[config.mk]
export PLATFORM = asap7
export DESIGN_NAME = ifid_skid
export DESIGN_NICKNAME = d
export VERILOG_FILES = /design/src/rtl/ifid_skid.sv
export SDC_FILE = /design/constraint.sdc
export NUM_CORES = 1
export LEC_CHECK = 0
export BUFFER_PORTS_ARGS = -buffer_cell BUFx4_ASAP7_75t_R
export CAP_MARGIN = 15
export CORE_UTILIZATION = 61
export CORNER = TC
export DETAILED_ROUTE_END_ITERATION = 12
export PLACE_DENSITY = 0.88
export SLEW_MARGIN = 25
export SYNTH_ARGS = -nofsm -noshare
export SYNTH_HDL_FRONTEND = slang
export SYNTH_SLANG_ARGS = --single-unit
[constraint.sdc]
# times in ps, capacitances in fF
create_clock -name clk -period 455 [get_ports clk]
set_clock_uncertainty 20 [all_clocks]
set_input_delay 45.5 -clock clk [delete_from_list [all_inputs] [get_ports clk]]
set_output_delay 45.5 -clock clk [all_outputs]
set_load 2 [all_outputs]
[src/rtl/ifid_skid.sv]
// IF->ID pipeline register with valid/ready handshake, optional 1-entry skid buffer,
// synchronous flush, NOP insertion on bubbles and a saturating bubble counter.
module ifid_skid #(
  parameter int unsigned        ADDR_W   = 32,
  parameter int unsigned        INST_W   = 32,
  parameter logic [ADDR_W-1:0]  RESET_PC = 32'hBFC0_0000,
  parameter logic [INST_W-1:0]  NOP_INST = 32'h0000_0000,
  parameter bit                 SKID     = 1'b1,
  parameter int unsigned        CNT_W    = 16
) (
  input  logic              clk,
  input  logic              rst,
  input  logic              if_valid,
  output logic              if_ready,
  input  logic [ADDR_W-1:0] if_pc,
  input  logic [INST_W-1:0] if_inst,
  input  logic              flush,
  output logic              id_valid,
  input  logic              id_ready,
  output logic [ADDR_W-1:0] id_pc,
  output logic [INST_W-1:0] id_inst,
  output logic [CNT_W-1:0]  bubble_cnt
);

  logic              skid_valid;
  logic [ADDR_W-1:0] skid_pc;
  logic [INST_W-1:0] skid_inst;
  logic              ready_q;

  logic              in_fire, out_fire;
  logic              n_id_valid, n_skid_valid;
  logic [ADDR_W-1:0] n_id_pc, n_skid_pc;
  logic [INST_W-1:0] n_id_inst, n_skid_inst;

  // In skid mode if_ready comes from a register (no path from id_ready); rst only gates it.
  assign if_ready = SKID ? (ready_q & ~rst) : (~rst & (id_ready | ~id_valid));
  assign in_fire  = if_valid & if_ready;
  assign out_fire = id_valid & id_ready;

  always_comb begin
    n_id_valid   = id_valid;
    n_id_pc      = id_pc;
    n_id_inst    = id_inst;
    n_skid_valid = skid_valid;
    n_skid_pc    = skid_pc;
    n_skid_inst  = skid_inst;
    if (flush) begin
      n_id_valid   = 1'b0;
      n_skid_valid = 1'b0;
      n_id_inst    = NOP_INST;
    end else if (!id_valid || out_fire) begin
      if (SKID && skid_valid) begin
        n_id_valid   = 1'b1;
        n_id_pc      = skid_pc;
        n_id_inst    = skid_inst;
        n_skid_valid = 1'b0;
        if (in_fire) begin
          n_skid_valid = 1'b1;
          n_skid_pc    = if_pc;
          n_skid_inst  = if_inst;
        end
      end else if (in_fire) begin
        n_id_valid = 1'b1;
        n_id_pc    = if_pc;
        n_id_inst  = if_inst;
      end else begin
        n_id_valid = 1'b0;
        n_id_inst  = NOP_INST;
      end
    end else if (SKID && in_fire) begin
      n_skid_valid = 1'b1;
      n_skid_pc    = if_pc;
      n_skid_inst  = if_inst;
    end
  end

  always_ff @(posedge clk) begin
    if (rst) begin
      id_valid   <= 1'b0;
      id_pc      <= RESET_PC;
      id_inst    <= NOP_INST;
      skid_valid <= 1'b0;
      skid_pc    <= '0;
      skid_inst  <= '0;
      ready_q    <= 1'b1;
      bubble_cnt <= '0;
    end else begin
      id_valid   <= n_id_valid;
      id_pc      <= n_id_pc;
      id_inst    <= n_id_inst;
      skid_valid <= n_skid_valid;
      skid_pc    <= n_skid_pc;
      skid_inst  <= n_skid_inst;
      ready_q    <= ~n_skid_valid;
      if (!id_valid && bubble_cnt != '1)
        bubble_cnt <= bubble_cnt + CNT_W'(1);
    end
  end

endmodule

==> flow_summary.ini, run 1 <==
[floorplanning]
rows = 47
io_pins = 151
initial_core_util_pct = 61.9
fp.dieH_um = 14.8
core_um2 = 162
dieArea_um2 = 219
die_x_um = 14.8

[synth]
synth-simple-area-share_pct = 18.5
synth-compound-area-share_pct = 26.6
synth_xor_area_share_pct = 0
synthFlopType = DFFHQNx1
netlist_area_um2 = 100
yosysSeqAreaShare_pct = 42.8
synth.area.top_cells = DFFHQNx1 (43%), OA211x2 (12%), NAND2x1 (8.7%)
syn_area_per_cell_um2 = 0.136
syn-instance-count = 735
synth_fp_nets = 804
synth_most_common_cell = DFFHQNx1
synth.distinct_cells = 30
synth_top_cell_area_share_pct = 42.8
synth_comb_area_leader = compound AO/OA/AOI/OAI gates
synth_fa_ha_area_share_pct = 0
synth.largest_area_cell = DFFHQNx1
synth_common_cells = DFFHQNx1 (147), INVx1 (115), OA211x2 (101)
synth-async-reset-ratio_pct = 0
yosys_warnings = 1
ys_ff_latch = 147

[timing]
timing_hold_violations_final = 0
worst_slack_ps = 119
setup_viol = 0
finalSetupTns_ps = 0
holdWs_ps = 4.37
rsz0062_at_grt = false
max_slew_margin_pct = 31.4
tightest_slew_ps = 219
maxSlewViolCount = 0
finalCritPeriodShare_pct = 73.9
fmax_ghz = 2.98
period_needed_ps = 336

[drt]
routedWlPerCell_um = 2.05
drc = 0
ant_nets = 0
vias = 8029
dr.first_iter.drc_count = 306
routed_wl_mm = 2.24
vias_per_cell = 7.37
dr.pass1.iters = 5

[layout]
final_area_um2 = 127
syn_to_final_growth_pct = 27.3
drive_gt1_share_pct = 48.2
instances_no_fill = 1090
diodes = 0
layout.nets = 1052

[cts]
numClockSinks = 147
htreeDepth = 4
clk_transition_reported_paths_ps = 15
ctsResizeCount = 0
worstSkewPairLatency_ps = 84
post-cts-setup-buffers = 0
cts_root_buf = BUFx4
cts_buffers = 17
cts_tree = done
clockBufferDepth = 2

[worst_setup_path]
critPathCaptureType = register
ff2ff_path_depth = 5
worst-endpoint-arrival_ps = 386
worst-setup-path-type = register to register
path_max_fanout = 58
required_ps = 505
start_kind = register

[grt]
grt_max_degree = 71
grt-ovfl-total = 0
grt_usage_pct = 12.7
grt_pass1_vias = 7675
grt_pass1_wl_mm = 3.61

[hold_path]
holdCritPathClass = primary input to register
min_delay_path_depth = 3

[power_and_ir_drop]
p_leak_nw = 124
power.density_nw_per_um2 = 6950
ir_drop_uv = 2940

[placed_design]
gp_congestion = 0.576
dp_cells = 926
place_area_um2 = 112
dp_slack_ps = 120
dpl.hpwl_mm = 1.37
io_buffers = 150

[flow_run]
cap_violations = 0

[run_status]
status = finished clean
-- layout make-up --
type                            count  area [µm²]
Multi-Input combinational cell    408        45.1
Sequential cell                   147        42.9
Fill cell                         603        34.4
Timing Repair Buffer              293        26.0
Clock buffer                       28        5.19
Inverter                          116        5.12
Tap cell                           94        2.74
Clock inverter                      4       0.321
-- registers in the layout (all words and copies together), names as in the netlist --
register    flops
bubble_cnt     16
skid_inst      32
ready_q         1
id_valid        1
skid_valid      1
skid_pc        32
id_inst        32
id_pc          32
-- worst paths after layout --
| kind | startpoint | to | slack, ps |
|---|---|---|---|
| worst max-delay path | skid_valid | skid_pc[9] | 119 |
| worst min-delay path | if_valid | id_valid | 4 |
| worst max register to register | skid_valid | skid_pc[9] | 119 |
| worst min register to register | bubble_cnt[15] | bubble_cnt[15] | 38 |
-- placed cells by master (no fill, tap or decap), types with 2 or more instances in the layout --
cell type and n:
OR5x1 2, AOI211x1 23, AO21x1 5, INVx2 3, BUFx2 133, NOR3x1 6
BUFx10 19, BUFx3 9, BUFx4f 6, INVx3 3, NAND2x1 100, BUFx4 151
INVx1 113, AND3x1 33, AO221x1 32, AND4x1 11, NOR2x1 7, OR4x1 6
OA211x2 101, OR3x1 14, AO31x2 4, AND5x1 2, AOI21x1 14, BUFx6f 2
DFFHQNx1 146, OR2x2 12, NOR2x2 2, OA21x2 28
-- what timing repair did --
item | CTS | global route
endpoints found under the setup margin | 0 | 0
hold endpoints to repair | 69 | 1
hold buffers | 131 | 1
-- worst max-delay path: stages, from the launching register on --
cell      delay, ps
DFFHQNx2         68
OA21x2           25
OR5x1            53
BUFx3            68
NAND2x1          32
OA211x2          32
-- routing by layer --
metal	vias up	GRT usage (%)	wire length (µm)
M7	-	0.0801	1
M6	2	0.0300	0
M5	2	3.75	84
M4	119	4.49	289
M3	686	26.4	1130
M2	4185	27.0	735
M1	3035	-	-
-- logic make-up after synthesis --
family,count (synthesis)
AO/OA/AOI/OAI,209
AND/OR/NAND/NOR,199
buffers and inverters,180
flip-flops,147
-- power breakdown --
part,switching [mW],internal (mW)
clock network,0.149,0.233
registers,0.00556,0.395
logic,0.0443,0.0579
-- stage by stage --
step                      power (mW)  utilization [%]
after global routing           0.901             78.7
after CTS                      0.883             78.7
after global placement         0.493             69.4
final                          0.885             78.7
after detailed placement       0.494             69.4
after floorplan                0.461                -
(Power assumes the default switching activity.)
==> run 2, diff against run 1 <==
Settings changed: CORE_UTILIZATION 61 to 56, PLACE_DENSITY 0.88 to 0.82.
Clock period 455 ps to 340 ps, I/O delays scaled along.
==> run 2 against run 1 <==
Against the previous run:
- setup slack worse by 100 ps
- sequential share of layout area is 1.3 points lower
- sequential power is 33% higher
- design area is 4.2% higher
==> flow_summary.ini, run 2 (same netlist as run 1, synthesis figures left out) <==
[timing]
fmax_ghz = 3.07
tightest_slew_ps = 185
period_needed_ps = 326
finalSetupTns_ps = 0
setup_viol = 0
finalCritPeriodShare_pct = 95.9
holdWs_ps = 3.90
max_slew_margin_pct = 42.1
timing_hold_violations_final = 0
rsz0062_at_grt = false
maxSlewViolCount = 0

[layout]
final_common_cell = BUFx2
final_core_util_pct = 75.2
drive_gt1_share_pct = 50.2
syn_to_final_growth_pct = 32.6
final_cell_mix = BUFx2 (167), BUFx4 (151), DFFHQNx1 (146), INVx1 (113)
layout.nets = 1095
diodes = 0
fillers = 758

[cts]
htreeDepth = 4
cts_root_buf = BUFx4
numClockSinks = 147
cts_tree = done
cts_buffers = 17
clockBufferDepth = 2
clk_transition_reported_paths_ps = 15
ctsResizeCount = 0
post-cts-setup-buffers = 0
worstSkewPairLatency_ps = 86

[power_and_ir_drop]
combPwrFrac_pct = 11.0
p_total_mw = 1.33
p_int_mw = 1.05
power.density_nw_per_um2 = 10000
power.share.clock_pct = 48.7
p_sw_mw = 0.279
sw_frac_of_total_pct = 21.0
p_seq_share_pct = 40.2
p_leak_nw = 131
ir_drop_uv = 3890

[drt]
routed_wl_mm = 2.25
dr.first_iter.drc_count = 313
routedWlPerCell_um = 1.98
vias_per_cell = 7.08
vias = 8051
dr.pass1.iters = 5
drc = 0
ant_nets = 0

[hold_path]
min_delay_path_depth = 4
holdCritPathClass = primary input to register
hold_start = if_pc[0]

[floorplanning]
fp.dieH_um = 15.4
core_um2 = 176
rows = 49
die_x_um = 15.4
initial_core_util_pct = 56.7
dieArea_um2 = 236
io_pins = 151

[grt]
grt-ovfl-total = 0
grt_max_degree = 83
grt_usage_pct = 11.3
grt_pass1_vias = 7483
grt_pass1_wl_mm = 3.48

[placed_design]
gp_congestion = 0.550
dpl.hpwl_mm = 1.35
io_buffers = 150

[worst_setup_path]
worst-endpoint-arrival_ps = 374
ff2ff_path_depth = 5
r2r-start = skid_valid
startpoint = skid_valid
path_max_fanout = 82
required_ps = 388
critPathCaptureType = register
worst-setup-path-type = register to register
start_kind = register

[run_status]
status = finished clean

[flow_run]
cap_violations = 0
==> run 2: final timing paths <==
path                                  endpoint  slack (ps)
worst max register to register   skid_inst[21]          14
worst min-delay path                skid_pc[0]           4
worst max-delay path             skid_inst[21]          14
worst min register to register  bubble_cnt[15]          37
==> run 2: area by class of cell <==
type	instances	area, µm²	share of cell area [%]
repair buffers	335	29.4	22.2
inverters	116	5.12	3.86
clock buffers	28	6.88	5.19
flip-flops and latches	147	42.9	32.3
multi-input cells	409	45.1	34.0
well taps	98	2.86	2.15
clock inverters	4	0.321	0.242
==> run 2: critical path, stage by stage, from the launching register on <==
cell      delay (ps)
DFFHQNx2          66
OA21x2            24
OR5x1             57
BUFx6f            46
NAND2x1           30
OA211x2           32
==> run 2: through the flow <==
| stage | setup slack (ps) | cells | area (µm²) |
|---|---|---|---|
| finish | 14.1 | 1137 | 133 |
| global route | 1.19 | 1137 | 133 |
| CTS | 20.0 | 1105 | 130 |
| detailed placement | 24.1 | 938 | 113 |
| global placement | 28.7 | 938 | 113 |
| floorplan | 57.9 | 735 | 100 |
==> run 2: routing by layer <==
metal	track usage (%)	vias up	routed length, µm	part of all wire, %
M7	0	-	0	0
M6	0	0	0	0
M5	3.14	2	81	3.6
M4	3.39	106	247	11
M3	23.3	572	1150	51
M2	25.2	4249	777	34
M1	-	3122	-	-
==> run 2: power groups by stage <==
stage                     Clock [mW]  Combinational, mW  Sequential (mW)
after floorplan                    0             0.0655            0.551
after global placement             0              0.111            0.551
after detailed placement           0              0.112            0.551
after CTS                      0.649              0.139            0.535
after global routing           0.666              0.152            0.534
final                          0.648              0.147            0.535
==> run 2: timing repair <==
item / CTS / global route
hold endpoints to repair: 112 / 31
hold buffers: 135 / 31
endpoints found under the setup margin: 0 / 2
==> run 3, diff against run 2 <==
Clock period 340 ps to 335 ps, I/O delays scaled along.
==> run 3 against run 2 <==
Against the previous run:
- sequential cell count stayed put
- wire length decreased by 2.1%
- design area down 2.6%
- total power down 4.5%
- non-clock buffer count fell by 32
- sequential share of layout area rose by 0.86 points
- via count is 2.5% lower
- clock power is 9.7% lower
- combinational power is 4% lower
- sequential power increased by 1%
- largest power group unchanged
==> flow_summary.ini, run 3 (same netlist as run 1, synthesis figures left out) <==
[worst_setup_path]
worst-setup-path-type = register to register
critPathCaptureType = register
path_max_fanout = 64
required_ps = 384
rr_endpoint = skid_pc[14]
ff2ff_path_depth = 5
r2r-start = skid_valid
r2r_slack_ps = 19
startpoint = skid_valid
worst-endpoint-arrival_ps = 365
start_kind = register

[grt]
grt_max_degree = 65
grt_usage_pct = 11.4
grt_pass1_wl_mm = 3.53
grt_pass1_vias = 7464
grt-ovfl-total = 0

[cts]
cts_root_buf = BUFx4
postCtsHoldBufs = 134
cts_tree = done
clockBufferDepth = 2
worstSkewPairLatency_ps = 84
numClockSinks = 147
cts_buffers = 17
post-cts-setup-buffers = 0
ctsResizeCount = 0
clk_transition_reported_paths_ps = 16
htreeDepth = 4

[placed_design]
place_area_um2 = 113
io_buffers = 150
gp_congestion = 0.563
dpl.hpwl_mm = 1.38

[timing]
finalCritPeriodShare_pct = 94.4
timing_hold_violations_final = 0
fmax_ghz = 3.16
setup_viol = 0
max_slew_margin_pct = 38.8
rsz0062_at_grt = false
period_needed_ps = 316
tightest_slew_ps = 196
maxSlewViolCount = 0
finalSetupTns_ps = 0

[power_and_ir_drop]
power.density_nw_per_um2 = 9830
p_seq_share_pct = 42.8
combPwrFrac_pct = 11.1
p_sw_mw = 0.282
p_leak_nw = 127
sw_frac_of_total_pct = 22.2
power.share.clock_pct = 46.1
p_total_mw = 1.27
ir_drop_uv = 3910
p_int_mw = 0.987

[drt]
routedWlPerCell_um = 2.00
routed_wl_mm = 2.21
vias = 7852
ant_nets = 0
drc = 0
dr.pass1.iters = 4
vias_per_cell = 7.11
dr.first_iter.drc_count = 383

[floorplanning]
core_um2 = 176
fp.dieH_um = 15.4
die_x_um = 15.4
initial_core_util_pct = 56.7
dieArea_um2 = 236
io_pins = 151
rows = 49

[hold_path]
hold_end = skid_inst[18]
min_delay_path_depth = 4
holdCritPathClass = primary input to register
hold_start = if_inst[18]

[layout]
final_common_cell = BUFx4
drive_gt1_share_pct = 48.7
final_area_um2 = 129
fillers = 744
syn_to_final_growth_pct = 29.1
diodes = 0
layout.nets = 1062
final_cell_mix = BUFx4 (151), DFFHQNx1 (146), BUFx2 (138), INVx1 (113), OA211x2 (101)

[flow_run]
cap_violations = 0

[run_status]
status = finished clean
-- run 3: cell count changes in the layout (fill, tap and decap cells not counted), sizes merged --
| cell | change |
|---|---|
| NAND2 | -1 |
| INV | +2 |
| BUF | -34 |
-- run 3: worst max-delay path by stage --
| stage | cells past startpoint | to | slack, ps |
|---|---|---|---|
| 2_1_floorplan | 6 | bubble_cnt[5] | 53 |
| 3_3_place_gp | 5 | bubble_cnt[5] | 41 |
| 3_5_place_dp | 5 | id_pc[8] | 34 |
| 4_1_cts | 6 | id_pc[8] | 29 |
| 5_1_grt | 6 | id_pc[5] | 11 |
| 6_report | 5 | skid_pc[14] | 19 |
-- run 3: critical path, cell delays in order (launching register included) --
cell and delay [ps]:
DFFHQNx2 69, OA21x2 25, OR5x1 56, BUFx6f 40
NAND2x1 30, OA211x2 32
-- run 3: layer usage --
layer / vias up / GRT usage [%] / wire, µm
M3: 582 / 23.9 / 1110
M5: 2 / 2.91 / 73
M7: - / 0 / 0
M4: 106 / 3.68 / 246
M6: 0 / 0 / 0
M2: 4107 / 25.1 / 776
M1: 3055 / - / -
-- run 3: cell type report --
class                   instances  area (µm²)  area share [%]
clock buffers                  26        5.77            4.47
clock inverters                 6       0.525           0.406
inverters                     116        5.12            3.96
multi-input cells             408        45.1            34.9
flip-flops and latches        147        42.9            33.2
well taps                      98        2.86            2.21
repair buffers                303        27.0            20.9
-- run 3: metrics by stage --
stage | worst slack (ps) | utilization [%] | std cells | hold slack (ps)
6_report | 18.9 | 73.2 | 1104 | 4.04
5_1_grt | 11.2 | 73.2 | 1104 | 0.0778
4_1_cts | 29.2 | 73.1 | 1101 | 0.998
3_5_place_dp | 34.4 | 64.0 | 935 | 37.9
3_3_place_gp | 41.2 | 64.0 | 935 | 36.7
2_1_floorplan | 52.9 | - | 735 | 13.2
-- run 3: power by group through the flow --
stage               registers (mW)  logic (mW)  clock network, mW
global placement             0.559       0.112                  0
detailed placement           0.560       0.113                  0
finish                       0.543       0.141              0.585
global route                 0.543       0.147              0.603
CTS                          0.543       0.140              0.587
floorplan                    0.559      0.0664                  0
